File: config.mk
export PLATFORM = ihp-sg13g2
export DESIGN_NAME = bus_cmd_decoder
export DESIGN_NICKNAME = d
export VERILOG_FILES = /design/src/rtl/bus_cmd_pkg.sv /design/src/rtl/bus_cmd_timeout.sv /design/src/rtl/bus_cmd_decoder.sv
export SDC_FILE = /design/constraint.sdc
export NUM_CORES = 1
export LEC_CHECK = 0
export ABC_AREA = 1
export BUFFER_PORTS_ARGS = -buffer_cell sg13g2_buf_2
export CORE_MARGIN = 24
export CORE_UTILIZATION = 51
export CTS_BUF_LIST = sg13g2_buf_4 sg13g2_buf_8
export DETAILED_ROUTE_END_ITERATION = 8
export PLACE_DENSITY = 0.87
export SETUP_SLACK_MARGIN = 0.1
export SLEW_MARGIN = 15
export SYNTH_ARGS = -nofsm -noshare
export SYNTH_HDL_FRONTEND = slang
export SYNTH_SLANG_ARGS = --single-unit
File: constraint.sdc
create_clock -name clk -period 4.5 [get_ports clk]
set_clock_uncertainty 0.1 [all_clocks]
set_input_delay 0.9 -clock clk [delete_from_list [all_inputs] [get_ports clk]]
set_output_delay 0.9 -clock clk [all_outputs]
set_load 0.05 [all_outputs]
File: src/rtl/bus_cmd_pkg.sv
// rtl/bus_cmd_pkg.sv - shared state encoding, command bit positions and timeout sizing
package bus_cmd_pkg;

  typedef enum logic [2:0] {
    ST_CMD,
    ST_ADDR_HI,
    ST_ADDR_LO,
    ST_DATA,
    ST_BUSY,
    ST_DRAIN,
    ST_GAP
  } state_e;

  localparam int WE_BIT  = 7;
  localparam int A16_BIT = 0;

  // The counter is loaded with TIMEOUT-1, so it only has to hold that value.
  function automatic int cnt_width(input int timeout);
    return (timeout < 3) ? 1 : $clog2(timeout);
  endfunction

endpackage

File: src/rtl/bus_cmd_timeout.sv
// rtl/bus_cmd_timeout.sv - loadable down-counter with clear, enable and expired flag
module bus_cmd_timeout #(
  parameter int WIDTH = 8
) (
  input  logic             clk,
  input  logic             reset,
  input  logic             clear,
  input  logic             load,
  input  logic [WIDTH-1:0] load_val,
  input  logic             en,
  output logic             expired
);

  logic [WIDTH-1:0] count_q, count_d;

  always_comb begin
    count_d = count_q;
    if (clear) begin
      count_d = '0;
    end else if (load) begin
      count_d = load_val;
    end else if (en && (count_q != '0)) begin
      count_d = count_q - 1'b1;
    end
  end

  always_ff @(posedge clk or posedge reset) begin
    if (reset) begin
      count_q <= '0;
    end else begin
      count_q <= count_d;
    end
  end

  assign expired = (count_q == '0);

endmodule

File: src/rtl/bus_cmd_decoder.sv
// rtl/bus_cmd_decoder.sv - host byte stream to bus access command; burst mode under BUS_CMD_AUTOINC_EN
module bus_cmd_decoder
  import bus_cmd_pkg::*;
#(
  parameter int ADDR_WIDTH = 17,
  parameter int DATA_WIDTH = 8,
  parameter int TIMEOUT    = 255
) (
  input  logic                  clk,
  input  logic                  reset,
  input  logic                  frame_start,
  input  logic                  rx_valid,
  input  logic [7:0]            rx_byte,
  output logic                  pending,
  input  logic                  done,
  output logic                  we,
  output logic [ADDR_WIDTH-1:0] addr,
  output logic [DATA_WIDTH-1:0] wr_data,
  input  logic [DATA_WIDTH-1:0] bus_din,
  output logic [DATA_WIDTH-1:0] rd_data,
  output logic                  rd_valid,
  output logic                  error
);

  localparam int CNT_W = cnt_width(TIMEOUT);
  localparam logic [CNT_W-1:0] TMO_LOAD = CNT_W'(TIMEOUT - 1);

  state_e                  state_q, state_d;
  logic                    we_q, we_d;
  logic [ADDR_WIDTH-1:0]   addr_q, addr_d;
  logic [DATA_WIDTH-1:0]   wr_data_q, wr_data_d;
  logic [DATA_WIDTH-1:0]   rd_data_q, rd_data_d;
  logic                    rd_valid_q, rd_valid_d;
  logic                    error_q, error_d;
  logic                    pending_q, pending_d;
  logic [16:0]             addr_ext;
  logic                    tmo_load, tmo_expired;
`ifdef BUS_CMD_AUTOINC_EN
  logic [ADDR_WIDTH-1:0]   addr_inc;
  assign addr_inc = addr_q + {{(ADDR_WIDTH-1){1'b0}}, 1'b1};
`endif

  always_comb begin
    state_d   = state_q;
    we_d      = we_q;
    addr_ext  = 17'(addr_q);
    wr_data_d = wr_data_q;
    rd_data_d = rd_data_q;
    error_d   = error_q;
    if (frame_start) begin
      state_d = ST_CMD;
      error_d = 1'b0;
    end else begin
      case (state_q)
        ST_CMD: if (rx_valid) begin
          we_d         = rx_byte[WE_BIT];
          addr_ext[16] = rx_byte[A16_BIT];
          state_d      = ST_ADDR_HI;
        end
        ST_ADDR_HI: if (rx_valid) begin
          addr_ext[15:8] = rx_byte;
          state_d        = ST_ADDR_LO;
        end
        ST_ADDR_LO: if (rx_valid) begin
          addr_ext[7:0] = rx_byte;
          state_d       = we_q ? ST_DATA : ST_BUSY;
        end
        ST_DATA: if (rx_valid) begin
          wr_data_d = rx_byte;
          state_d   = ST_BUSY;
        end
        ST_BUSY: begin
          if (rx_valid) error_d = 1'b1;
          // done wins over a timeout expiring in the same cycle
          if (done) begin
            if (!we_q) rd_data_d = bus_din;
            state_d = ST_DRAIN;
          end else if (tmo_expired) begin
            error_d = 1'b1;
            state_d = ST_CMD;
          end
        end
        ST_DRAIN: begin
          if (rx_valid) error_d = 1'b1;
`ifdef BUS_CMD_AUTOINC_EN
          addr_ext = 17'(addr_inc);
          state_d  = we_q ? ST_DATA : ST_GAP;
`else
          state_d  = ST_CMD;
`endif
        end
        ST_GAP: begin
          if (rx_valid) error_d = 1'b1;
          state_d = ST_BUSY;
        end
        default: state_d = ST_CMD;
      endcase
    end
    addr_d     = addr_ext[ADDR_WIDTH-1:0];
    pending_d  = (state_d == ST_BUSY);
    rd_valid_d = (state_d == ST_DRAIN) && !we_q;
  end

  assign tmo_load = (state_d == ST_BUSY) && (state_q != ST_BUSY);

  bus_cmd_timeout #(
    .WIDTH(CNT_W)
  ) u_timeout (
    .clk     (clk),
    .reset   (reset),
    .clear   (frame_start),
    .load    (tmo_load),
    .load_val(TMO_LOAD),
    .en      (state_q == ST_BUSY),
    .expired (tmo_expired)
  );

  always_ff @(posedge clk or posedge reset) begin
    if (reset) begin
      state_q    <= ST_CMD;
      we_q       <= 1'b0;
      addr_q     <= '0;
      wr_data_q  <= '0;
      rd_data_q  <= '0;
      rd_valid_q <= 1'b0;
      error_q    <= 1'b0;
      pending_q  <= 1'b0;
    end else begin
      state_q    <= state_d;
      we_q       <= we_d;
      addr_q     <= addr_d;
      wr_data_q  <= wr_data_d;
      rd_data_q  <= rd_data_d;
      rd_valid_q <= rd_valid_d;
      error_q    <= error_d;
      pending_q  <= pending_d;
    end
  end

  assign pending  = pending_q;
  assign we       = we_q;
  assign addr     = addr_q;
  assign wr_data  = wr_data_q;
  assign rd_data  = rd_data_q;
  assign rd_valid = rd_valid_q;
  assign error    = error_q;

endmodule

* Yosys cells after proc, flatten, opt, wreduce, memory -nomap -nowiden *
Index checks and enable logic that the tools add are counted.

storage, ports and cells
  register bits after elaboration = 48
  input port bits = 21
  output and inout port bits = 37
  word-level logic and storage cells = 55

cells by class
  $add $sub $neg = 1
  eq/ne operators = 9
  muxes and demuxes = 17
  bitwise gates (word level) = 2
  reduce and logical (&&, ||, !) cells = 15

operators by type and width
  cell                                               number
  two-way mux 3 bit                                  8
  two-way mux 8 bit                                  3
  one-hot mux 3 bit (6 select lines)                 1
  == test 3 bit (second input constant)              5
  AND reduction 3 bit                                4
  logical NOT 8 bit                                  1
  nonzero test 8 bit                                 1
  subtractor 8 x 1 -> 8 bit (second input constant)  1
  == test 3 x 2 -> 1 bit (second input constant)     2
  nonzero test 3 bit                                 2
  two-way mux 1 bit                                  4
  AND reduction 4 bit                                1
  == test 3 x 1 -> 1 bit (second input constant)     1
  logical AND 1 bit                                  3
  logical NOT 3 bit                                  1
  inequality test 3 bit (second input constant)      1
  inverter 1 bit                                     2
  one-hot mux 1 bit (2 select lines)                 1
  OR reduction 2 bit                                 1
  logical NOT 1 bit                                  1

* Depth between registers and ports, before layout *
Gate-level depths: netlist (run 1).

  word-level depth = 9
  gate-level depth with buffers = 12
  mapped depth without buffers = 11

* Cells and area by module *
A second synthesis (run 1) with hierarchy kept.

unflattened totals
  cell total of the unflattened synthesis = 260
  area total of the unflattened synthesis = 4071.5 um^2

modules (own cells, without submodules)
  module           instances  cells an instance  area an instance (um^2)  seq. area each (um^2)
  bus_cmd_decoder  1          181                3086.3                   1959.6
  bus_cmd_timeout  1          79                 985.2                    391.9

* Worst setup path after synthesis (run 1) *
No wires, ideal clock.

  kind = input-to-reg
  start = input rx_valid
  end = register u_timeout.count_q[7]
  setup time = 0.118 ns
  arrival time = 1.642 ns
  required time = 4.282 ns
  path slack = 2.639 ns
  stages on the path = 10
  buffers on the path = 2
  cell sequence = inv_1 -> nor3_1 -> a21oi_1 -> and3_1 -> nand4_1 -> buf_4 -> buf_8 -> nand2_1 -> nand2_1 -> nand2_1

on the way
  cells in the longest elaborated chain, start to end = 7
  elaborated cells on any way between the ends = 11
  classes of those cells = eq/ne (1); mux (8); reduce/logical (2)

ends and longest elaborated chain
  item                                  RTL line                RTL
  from (decl)                           bus_cmd_decoder.sv:12   input logic rx_valid,
  two-way mux 3 bit (on tied branches)  -
  one-hot mux 3 bit (6 select lines) *  bus_cmd_decoder.sv:54   case (state_q)
  two-way mux 3 bit *                   bus_cmd_decoder.sv:50   if (frame_start) begin
  == test 3 bit *                       bus_cmd_decoder.sv:104  assign tmo_load = (state_d == ST_BUSY) && (state_q != ST_BUSY);
  logical AND 1 bit *                   bus_cmd_decoder.sv:104
  two-way mux 8 bit                     bus_cmd_timeout.sv:20   end else if (load) begin
  two-way mux 8 bit                     bus_cmd_timeout.sv:18   if (clear) begin
  to (signal assigned)                  bus_cmd_timeout.sv:31   count_q <= count_d;
  to (decl)                             bus_cmd_timeout.sv:14   logic [WIDTH-1:0] count_q, count_d;

Mark *: on every way between the ends. The rest lies on a longest branch, timed or not.
A chain may end at the register's enable or synchronous reset.

* Worst setup path in the final report (run 1) *
  start = input rx_valid
  end = register u_timeout.count_q[2]

Same word-level chain as after synthesis.

==> results of run 1 <==
-- flip-flops by register name, indices dropped and copies added (netlist names) --
name / flops
addr: 17
rd_data: 8
u_timeout.count_q: 8
wr_data: 8
state_q: 3
error: 1
pending: 1
rd_valid: 1
we: 1
-- where the power goes --
part	total [W]	internal [W]	switching (W)
registers	0.000731	0.000697	0.0000337
clock network	0.000158	0.0000734	0.0000842
logic	0.000286	0.0000808	0.000205
-- worst register-to-register path, stage delays in order, from the launching register on --
cell             delay, ns
sg13g2_dfrbpq_1       0.23
sg13g2_inv_1          0.08
sg13g2_nor2_2         0.06
sg13g2_nand2_1        0.08
sg13g2_nor3_1         0.05
sg13g2_a21oi_1        0.13
sg13g2_and3_1         0.17
sg13g2_nand4_1        0.35
sg13g2_buf_1          0.23
sg13g2_nand2b_1       0.07
sg13g2_nand2_1        0.06
sg13g2_nand2_1        0.04
-- metrics by stage --
stage	hold slack (ns)	utilization	instances	total power, W
after global placement	0.177	0.615	294	0.00102
final	0.185	0.633	303	0.00117
after CTS	0.190	0.633	303	0.00118
after global routing	0.202	0.633	303	0.00122
after floorplan	0.180	-	227	0.000929
after detailed placement	0.177	0.615	294	0.00103
-- cell usage after synthesis (all sizes together), types with 2 or more instances --
master and number:
nand2b 3, nand2 55, nand3 6, inv 27, nand4 10, o21ai 34
mux2 8, nor2 8, and2 2, dfrbpq 48, and3 2, buf 8
a21oi 8, nor3 4
-- final cells by class --
| cell class | instances | area, um2 |
|---|---|---|
| multi-input cells | 144 | 1320 |
| repair buffers | 75 | 648 |
| inverters | 27 | 151 |
| fillers | 357 | 2660 |
| flip-flops and latches | 48 | 2350 |
| clock buffers | 9 | 131 |
-- worst max-delay path by stage --
| stage | start | end | slack, ns |
|---|---|---|---|
| 2_1_floorplan | reset | addr[0] | 2.45 |
| 3_3_place_gp | rx_valid | u_timeout.count_q[3] | 2.28 |
| 3_5_place_dp | rx_valid | u_timeout.count_q[2] | 2.13 |
| 4_1_cts | rx_valid | u_timeout.count_q[2] | 2.37 |
| 5_1_grt | rx_valid | u_timeout.count_q[3] | 2.25 |
| 6_report | rx_valid | u_timeout.count_q[2] | 2.32 |
-- per-layer routing --
layer   vias to the layer above  share of wire  track usage
Metal2                      818           0.53        0.146
Metal1                      935              -            -
Metal3                       38           0.44       0.0935
Metal5                        -              0            0
Metal4                        0          0.028            0
-- placed cells by master (no fill, tap or decap), drive strengths merged --
cell	synthesis	layout
a21oi	8	8
a22oi	1	1
and2	2	2
and3	2	2
buf	8	84
dfrbpq	48	48
inv	27	27
mux2	8	8
nand2	55	55
nand2b	3	3
nand3	6	6
nand4	10	10
nor2	8	8
nor2b	1	1
nor3	4	4
nor4	1	1
o21ai	34	34
xor2	1	1
-- kinds of logic after synthesis --
family | after synthesis
AOI/OAI and AO/OA | 43
xor gates and xnor gates | 1
buffers and inverters | 35
DFF | 48
muxes | 8
and+or+nand+nor | 92
==> impl_results.rst, run 1 <==
.. list-table::
   :header-rows: 1

   * - Metric
     - Value
   * - Run status
     - finished clean
   * - Final Hold Vio Count
     - 0
   * - DRC violation count after routing
     - 0
   * - Synthesized-area fraction occupied by ao, oa, aoi and oai cells
     - 0.0998
   * - Count of unique library cells instantiated by Yosys
     - 24
   * - Peak VDD IR
     - 0.00295 V
   * - Number of buffers added for setup after CTS
     - 0
   * - Number of storage elements in the synthesis netlist
     - 48
   * - Endpoint of the worst hold-timing path
     - error
   * - Reg-to-reg critical path endpoint
     - u_timeout.count_q[2]
   * - Fraction of final layout cells sized beyond drive strength 1
     - 0.241
   * - Sequential element share of the synthesized area
     - 0.599
   * - Worst path top cell family by delay
     - simple AND/OR/NAND/NOR gates
   * - Transition time of the tightest slew-check pin
     - between 0.3 and 0.4 ns
   * - Largest fanout on the critical path
     - 8
   * - Layout Area Growth over Synthesis
     - 17.1%
   * - Number of clock buffers inserted by TritonCTS
     - 9
   * - Clock tree from TritonCTS
     - done
   * - Max-cap viol count
     - 0
   * - Beginning of the worst hold path
     - error
   * - Final Max Tran Viols
     - 0
   * - Routed length on Metal3
     - roughly 3.3 mm
   * - First-pass GRT wire length
     - 11.6 mm
   * - Worst setup path class
     - input port to flop
   * - Number of tapcells
     - 0
   * - Rel. slew slack
     - 0.852
   * - Clock latency of the later-clocked register in the worst-skew pair
     - roughly 0.23 ns
   * - Number of resized instances in the post-cts repair step
     - 0
   * - Via count
     - about 1.8k
   * - Maximum level of the CTS H-tree
     - 3
   * - Max-fanout violation count
     - 0
   * - Starting density of the core
     - 0.541
   * - Area share of the leading cell type in the synthesized netlist
     - 0.599
   * - Number of search-and-repair iterations in the first detailed-routing pass
     - 4
   * - Detailed-route vias per instance
     - just under 6
   * - PnR worst setup slack
     - about 2.3 ns
   * - Mux cell area share after synthesis
     - 0.0370
   * - Horizontal die dimension
     - between 100 and 150 um
   * - Row count
     - 22
   * - Simple-gate share of the synthesized area
     - 0.196
   * - Lkg Pwr
     - just under 200 nW
   * - Worst hold path cell count
     - 2
   * - Placed standard-cell area
     - between 4000 and 5000 um2
   * - Number of sinks driven by the clock tree
     - 48
   * - Total number of nets in the final design
     - between 300 and 400
   * - RSZ-0062 raised after global routing
     - false
   * - CP dominant cell by count
     - sg13g2_nand2_1
   * - Power density over cell area
     - between 200 and 300 nW/um2
   * - Gate count of the mapped netlist
     - 227
   * - Hold crit path type
     - flop to flop
   * - Total routing usage reported by global routing
     - 0.0584
   * - Number of hold buffers added after CTS
     - 0
   * - Number of antenna violations at the first check in global routing
     - 0
   * - Number of warnings printed during yosys synthesis
     - 1
   * - Synthesized Nets
     - 248
   * - Worst-path cell with the longest stage delay
     - sg13g2_nand4_1
   * - Iter 0 DRT Violations
     - between 60 and 70
   * - Wire length on Metal4
     - between 200 and 250 um
   * - Post-Syn Area per Cell
     - between 15 and 20 um2
   * - Maximum number of pins on one net before global-route repair
     - 9
   * - Remaining Overflow, GRT
     - 0
   * - Final setup fails
     - 0
   * - Biggest cell delay along the critical path
     - 0.35 ns
   * - Critical path launch point type
     - input port
   * - DIE AREA
     - 18400 um2
   * - Launch point of the worst reg-to-reg path
     - state_q[1]
   * - Worst endpoint required time
     - ~4.5 ns
   * - Combined area of all synthesized cells
     - roughly 3900 um2
   * - Number of global-route vias before repair
     - about 1.8k
   * - Worst slack, placed
     - approximately 2.1 ns
   * - Peak Freq
     - ~460 MHz
   * - Die boundary height
     - roughly 140 um
   * - Reg-to-reg setup timing slack
     - roughly 2.8 ns
   * - Worst reg2reg path depth
     - 11
   * - Cells traversed along the worst timing path
     - buf_2 -> inv_1 -> nor4_1 -> a21oi_1 -> and3_1 -> nand4_1 -> buf_1 -> nand2b_1 -> nand2_1 -> nand2_1
   * - Maximum count of clock buffers along a single path
     - 2
   * - Routability congestion estimate from global placement
     - 0.517
   * - Total stage count of the critical path
     - 10
   * - Post-synthesis cell type with the largest combined area
     - sg13g2_dfrbpq_1
   * - Post-synthesis share of cell area spent on xor and xnor gates
     - 0.00370
   * - Biggest area contributors in the synthesized netlist
     - sg13g2_dfrbpq_1 (60%), sg13g2_nand2_1 (9.8%), sg13g2_o21ai_1 (7.9%), sg13g2_mux2_1 (3.7%), sg13g2_inv_1 (3.5%)
   * - Root buffer cell
     - sg13g2_buf_4
   * - HPWL Detailed
     - approximately 6.3 mm
   * - Number of diodes added for antenna fixing
     - 0
   * - Final critical path time including I/O delays and setup
     - about 2.2 ns
   * - Ports placed on the boundary
     - 58
   * - Routed wirelength normalized by instance count
     - 25.2 um
   * - Number of buffers added on ports
     - 57
   * - Clock edge transition at the registers on the reported setup and hold paths
     - 0.04 ns
   * - Data arrival time of the critical path
     - roughly 2.2 ns
   * - Final worst path period share
     - 0.485
   * - Core Box Area
     - 7260 um2
   * - Worst Setup End Kind
     - flop
   * - Post-route cell area
     - ~4600 um2
   * - Ys flop type
     - sg13g2_dfrbpq_1
   * - Total Routed Length
     - 7.63 mm
   * - Number of buffers and inverters on the critical path
     - 3
   * - Final-layout setup total negative slack
     - 0 ns
   * - Wl on Metal2
     - 4.07 mm
   * - Antenna-violating nets left
     - 0
   * - Combinational family with the most area after synthesis
     - simple AND/OR/NAND/NOR gates
Power figures use the tool's default switching activity.
==> run 2, diff against run 1 <==
- ABC_AREA: 1 -> 0
- CORE_UTILIZATION: 51 -> 49
- PLACE_DENSITY: 0.87 -> 0.88
- clock period: 4.5 -> 1.9 ns (I/O delays scaled with it)
==> impl_results.rst, run 2 <==
.. list-table::
   :header-rows: 1

   * - Metric
     - Value
   * - Mux cell area share after synthesis
     - 0.168
   * - Peak Freq
     - 715 MHz
   * - Sequential share of power
     - 0.628
   * - Number of sinks driven by the clock tree
     - 48
   * - Transition time of the tightest slew-check pin
     - approximately 0.26 ns
   * - Filler cell count
     - 354
   * - Area share of the leading cell type in the synthesized netlist
     - 0.620
   * - Rel. slew slack
     - 0.895
   * - Number of diodes added for antenna fixing
     - 0
   * - Net switching power
     - roughly 0.0007 W
   * - Final Max Tran Viols
     - 0
   * - Count of unique library cells instantiated by Yosys
     - 30
   * - Max-fanout violation count
     - 0
   * - Post-Syn Area per Cell
     - roughly 23 um2
   * - PnR worst setup slack
     - ~0.5 ns
   * - Top cells by count, synth
     - sg13g2_dfrbpq_1 (48), sg13g2_mux2_1 (35), sg13g2_a21oi_1 (12)
   * - Number of global-route vias before repair
     - about 1.5k
   * - Total Routed Length
     - between 6 and 7 mm
   * - Wire length on Metal4
     - 39 um
   * - Worst slack, placed
     - around 0.43 ns
   * - Number of buffers added for setup after CTS
     - 0
   * - Horizontal die dimension
     - approximately 140 um
   * - Combinational family with the most area after synthesis
     - multiplexers
   * - DRC violation count after routing
     - 0
   * - Hold crit path type
     - flop to flop
   * - Simple-gate share of the synthesized area
     - 0.112
   * - Lkg Pwr
     - roughly 210 nW
   * - Maximum level of the CTS H-tree
     - 3
   * - Row count
     - 22
   * - Number of hold buffers added after CTS
     - 0
   * - Run status
     - finished clean
   * - Worst setup path class
     - flop to flop
   * - Core Box Area
     - 7300 um2
   * - Fraction of power consumed by the clock network
     - 0.138
   * - Synthesized Nets
     - 183
   * - DIE AREA
     - roughly 18000 um2
   * - Iter 0 DRT Violations
     - 84
   * - Most numerous cell in the Yosys netlist
     - sg13g2_dfrbpq_1
   * - First-pass GRT wire length
     - 10.2 mm
   * - Synthesized-area fraction occupied by ao, oa, aoi and oai cells
     - 0.0483
   * - Number of antenna violations at the first check in global routing
     - 0
   * - Post-synthesis cell type with the largest combined area
     - sg13g2_dfrbpq_1
   * - Routed length on Metal3
     - roughly 3.2 mm
   * - Worst endpoint required time
     - between 1.5 and 2 ns
   * - Most common cell after layout, fill and taps aside
     - sg13g2_buf_2
   * - Number of clock buffers inserted by TritonCTS
     - 9
   * - Layout Area Growth over Synthesis
     - 17.1%
   * - Biggest area contributors in the synthesized netlist
     - sg13g2_dfrbpq_1 (62%), sg13g2_mux2_1 (17%), sg13g2_a21oi_1 (2.9%), sg13g2_nand3b_1 (1.3%), sg13g2_inv_1 (1.3%)
   * - Final critical path time including I/O delays and setup
     - ~1.4 ns
   * - Ys flop type
     - sg13g2_dfrbpq_1
   * - Combined area of all synthesized cells
     - 3790 um2
   * - Final worst path period share
     - 0.736
   * - Switching share of power
     - 0.256
   * - Placed cell count
     - about 230
   * - Power density over cell area
     - ~610 nW/um2
   * - Critical path launch point type
     - flop
   * - Root buffer cell
     - sg13g2_buf_4
   * - Cell Int Power
     - approximately 0.0020 W
   * - Via count
     - about 1.4k
   * - Detailed-route vias per instance
     - 5.86
   * - Combined area of the multi-input logic cells
     - 1290 um2
   * - Worst Setup End Kind
     - flop
   * - Largest fanout on the critical path
     - 8
   * - Remaining Overflow, GRT
     - 0
   * - Non-filler cells, final
     - between 200 and 250
   * - Clock tree from TritonCTS
     - done
   * - Routed wirelength normalized by instance count
     - around 28 um
   * - Die boundary height
     - around 140 um
   * - Number of search-and-repair iterations in the first detailed-routing pass
     - 4
   * - HPWL Detailed
     - 5.47 mm
   * - Final setup fails
     - 0
   * - Final Hold Vio Count
     - 0
   * - Number of warnings printed during yosys synthesis
     - 1
   * - Combinational power share
     - 0.234
   * - Number of tapcells
     - 0
   * - Antenna-violating nets left
     - 0
   * - Total routing usage reported by global routing
     - 0.0515
   * - Ports placed on the boundary
     - just under 60
   * - Number of buffers added on ports
     - between 50 and 60
   * - Most frequent cells in the layout
     - sg13g2_buf_2 (58), sg13g2_dfrbpq_1 (48), sg13g2_mux2_1 (35)
   * - Data arrival time of the critical path
     - about 1.4 ns
   * - Sequential element share of the synthesized area
     - 0.620
   * - Number of storage elements in the synthesis netlist
     - 48
   * - Peak VDD IR
     - between 0.002 and 0.003 V
   * - Flip-flop count of the largest register, all copies and words added
     - 17
   * - Seq. cell area
     - 2350 um2
   * - Number of resized instances in the post-cts repair step
     - 0
   * - Max-cap viol count
     - 0
   * - Total number of nets in the final design
     - 259
   * - Wl on Metal2
     - 3.47 mm
   * - Clock latency of the later-clocked register in the worst-skew pair
     - about 0.23 ns
   * - Fraction of final layout cells sized beyond drive strength 1
     - 0.309
   * - Routability congestion estimate from global placement
     - roughly 0.54
   * - Clock edge transition at the registers on the reported setup and hold paths
     - 0.05 ns
   * - RSZ-0062 raised after global routing
     - false
   * - Final-layout setup total negative slack
     - 0 ns
   * - Starting density of the core
     - 0.519
   * - Maximum count of clock buffers along a single path
     - 2
   * - Gate count of the mapped netlist
     - approximately 160
   * - Maximum number of pins on one net before global-route repair
     - 9
   * - Post-synthesis share of cell area spent on xor and xnor gates
     - 0.0115
## run 2: per-stage QoR
| step | cell area (um2) | hold slack, ns | total power, W | utilization |
|---|---|---|---|---|
| after floorplan | 3790 | 0.196 | 0.00213 | - |
| after global placement | 4310 | 0.207 | 0.00233 | 0.590 |
| after detailed placement | 4310 | 0.209 | 0.00235 | 0.590 |
| after CTS | 4440 | 0.215 | 0.00271 | 0.608 |
| after global routing | 4440 | 0.216 | 0.00279 | 0.608 |
| final | 4440 | 0.218 | 0.00269 | 0.608 |
## run 2: power groups by stage
stage / sequential [W] / combinational [W] / clock, W
floorplan: 0.00199 / 0.000146 / 0
global placement: 0.00170 / 0.000631 / 0
detailed placement: 0.00171 / 0.000637 / 0
CTS: 0.00169 / 0.000638 / 0.000383
global route: 0.00171 / 0.000665 / 0.000418
finish: 0.00169 / 0.000630 / 0.000372
## run 2: worst paths after layout
path	to	cells after the start	startpoint	slack, ns
min in group asynchronous	u_timeout.count_q[0]	2	reset	0.41
setup / recovery	rd_data[7]	6	u_timeout.count_q[2]	0.50
hold reg to reg	rd_data[5]	1	rd_data[5]	0.22
hold / removal	rd_data[5]	1	rd_data[5]	0.22
max in group asynchronous	addr[8]	4	reset	0.85
setup reg to reg	rd_data[7]	6	u_timeout.count_q[2]	0.50
## run 2: cells by family (layout without fill, tap and decap cells)
logic type,after synthesis,count (layout)
AO/OA/AOI/OAI,19,19
XOR/XNOR,3,3
buffers and inverters,15,89
flip-flops,48,48
multiplexers,35,35
AND/OR/NAND/NOR,42,42
## run 2: area by class of cell
| class | count | area share |
|---|---|---|
| sequential | 48 | 0.530 |
| multi-input combinational | 99 | 0.290 |
| timing repair buffer | 71 | 0.140 |
| clock buffer | 9 | 0.0294 |
| inverter | 9 | 0.0110 |
## run 2: routing by layer
metal / part of all wire / up-vias / global-route usage
Metal1: - / 748 / -
Metal2: 0.52 / 620 / 0.121
Metal3: 0.48 / 13 / 0.0886
Metal4: 0.0058 / 2 / 0
Metal5: 0.0012 / - / 0
## run 2: worst max-delay path, stage by stage (launching register included)
cell	delay, ns
sg13g2_dfrbpq_1	0.22
sg13g2_nor4_2	0.17
sg13g2_and2_2	0.17
sg13g2_a21o_1	0.13
sg13g2_or3_1	0.09
sg13g2_buf_1	0.20
sg13g2_mux2_1	0.20
==> run 3, diff against run 2 <==
- ABC_AREA: 0 -> 1
- CORE_UTILIZATION: 49 -> 51
- PLACE_DENSITY: 0.88 -> 0.87
- clock period: 1.9 -> 1.4 ns (I/O delays scaled with it)
==> impl_results.rst, run 3 (synthesized netlist as in run 1, its figures left out) <==
.. list-table::
   :header-rows: 1

   * - Metric
     - Value
   * - Number of tapcells
     - 0
   * - Flip-flop count of the largest register, all copies and words added
     - 17
   * - Worst endpoint required time
     - 1.41 ns
   * - Total power consumption of the routed design
     - slightly below 0.004 W
   * - Total routing usage reported by global routing
     - 0.0632
   * - Horizontal die dimension
     - roughly 140 um
   * - Number of search-and-repair iterations in the first detailed-routing pass
     - 4
   * - Transition time of the tightest slew-check pin
     - about 0.24 ns
   * - Antenna-violating nets left
     - 0
   * - Routed wirelength normalized by instance count
     - 23.9 um
   * - Detailed-route vias per instance
     - between 5 and 6
   * - Fraction of final layout cells sized beyond drive strength 1
     - 0.295
   * - Routability congestion estimate from global placement
     - around 0.5
   * - Number of diodes added for antenna fixing
     - 0
   * - Most frequent cells in the layout
     - sg13g2_buf_2 (66), sg13g2_buf_1 (64), sg13g2_nand2_1 (51)
   * - RSZ-0062 raised after global routing
     - true
   * - First-pass GRT wire length
     - 12.8 mm
   * - Final Hold Vio Count
     - 0
   * - Final worst path period share
     - 1.06
   * - DIE AREA
     - 18400 um2
   * - PnR worst setup slack
     - -0.0820 ns
   * - Violated checks
     - negative setup slack
   * - Max-fanout violation count
     - 0
   * - Non-filler cells, final
     - 370
   * - Row count
     - 22
   * - Number of antenna violations at the first check in global routing
     - 0
   * - Power density over cell area
     - around 750 nW/um2
   * - Most common cell after layout, fill and taps aside
     - sg13g2_buf_2
   * - Clock tree from TritonCTS
     - done
   * - Peak VDD IR
     - roughly 0.0096 V
   * - Rel. slew slack
     - 0.905
   * - Iter 0 DRT Violations
     - approximately 160
   * - Final Max Tran Viols
     - 0
   * - Starting density of the core
     - 0.541
   * - Max-cap viol count
     - 0
   * - HPWL Detailed
     - 6.26 mm
   * - Remaining Overflow, GRT
     - 0
   * - Final critical path time including I/O delays and setup
     - ~1.5 ns
   * - Number of global-route vias before repair
     - 1969
   * - Total number of nets in the final design
     - ~390
   * - Peak Freq
     - ~670 MHz
   * - Clock latency of the later-clocked register in the worst-skew pair
     - ~0.23 ns
   * - Critical path launch point type
     - flop
   * - Root buffer cell
     - sg13g2_buf_4
   * - Layout Area Growth over Synthesis
     - 32.8%
   * - Data arrival time of the critical path
     - around 1.5 ns
   * - Lkg Pwr
     - ~170 nW
   * - Final setup fails
     - 18
   * - Number of sinks driven by the clock tree
     - 48
   * - Number of hold buffers added after CTS
     - 0
   * - Total Routed Length
     - about 9 mm
   * - Hold crit path type
     - input port to flop
   * - Largest fanout on the critical path
     - 6
   * - Core Box Area
     - ~7300 um2
   * - Run status
     - complete, but fails checks
   * - Ports placed on the boundary
     - 58
   * - Die boundary height
     - about 140 um
   * - Number of buffers added on ports
     - 57
   * - Number of clock buffers inserted by TritonCTS
     - 9
   * - Placed cell count
     - roughly 310
   * - Maximum number of pins on one net before global-route repair
     - 9
   * - Worst Setup End Kind
     - flop
   * - Clock edge transition at the registers on the reported setup and hold paths
     - 0.05 ns
   * - Worst setup path class
     - flop to flop
   * - Maximum level of the CTS H-tree
     - 3
   * - DRC violation count after routing
     - 0
   * - Via count
     - 2068
   * - Reg-to-reg setup timing slack
     - -0.08 ns
   * - Maximum count of clock buffers along a single path
     - 2
==> run 3: cell type report <==
cell class	instances	area, um2
Clock buffer	9	131
Timing Repair Buffer	135	1150
Inverter	27	171
Sequential cell	48	2360
Multi-Input combinational cell	144	1360
Fill cell	323	2050
Clock inverter	7	38.1
==> run 3: repair_timing <==
action,CTS,global route
hold endpoints to repair,0,0
endpoints found under the setup margin,17,24
pin swaps,10,15
setup buffers,32,8
resized for setup,15,13
==> run 3: per-stage QoR <==
| stage | instance area, um2 | setup WS, ns | util | hold WS (ns) | setup TNS [ns] |
|---|---|---|---|---|---|
| 2_1_floorplan | 3930 | 0.0630 | - | 0.180 | 0 |
| 3_3_place_gp | 4660 | 0.0157 | 0.642 | 0.176 | 0 |
| 3_5_place_dp | 4660 | -0.0442 | 0.642 | 0.181 | -0.276 |
| 4_1_cts | 5110 | 0.0631 | 0.703 | 0.111 | 0 |
| 5_1_grt | 5220 | -0.158 | 0.718 | 0.107 | -2.17 |
| 6_report | 5220 | -0.0820 | 0.718 | 0.121 | -0.993 |
==> run 3: worst max-delay path, cell delays in order (launching register included) <==
cell and delay (ns):
sg13g2_dfrbpq_2 0.21, sg13g2_inv_2 0.04, sg13g2_nor2_2 0.07, sg13g2_nand2_2 0.07, sg13g2_buf_1 0.08, sg13g2_o21ai_1 0.12
sg13g2_a22oi_1 0.16, sg13g2_nand2_2 0.08, sg13g2_nand4_1 0.16, sg13g2_buf_2 0.15, sg13g2_nand2b_1 0.05, sg13g2_nand2_1 0.05
sg13g2_nand2_1 0.03
==> run 3: report_power, final <==
group          switching (W)  internal (W)
logic               0.000698      0.000301
registers           0.000104       0.00224
clock network       0.000301      0.000252
==> run 3: final timing paths <==
check	startpoint	endpoint	cells after the start
setup / recovery	state_q[1]	u_timeout.count_q[2]	12
hold / removal	frame_start	state_q[2]	2
setup reg to reg	state_q[1]	u_timeout.count_q[2]	12
hold reg to reg	wr_data[2]	wr_data[2]	2
max in group asynchronous	reset	u_timeout.count_q[4]	4
min in group asynchronous	reset	rd_data[7]	2
==> run 3: layer usage <==
| layer | track usage | wire [um] | share of wire | up-vias |
|---|---|---|---|---|
| Metal3 | 0.0930 | 3390 | 0.38 | 85 |
| Metal2 | 0.169 | 4970 | 0.56 | 917 |
| Metal1 | - | - | - | 1066 |
| Metal4 | 0 | 479 | 0.054 | 0 |
| Metal5 | 0 | 0 | 0 | - |
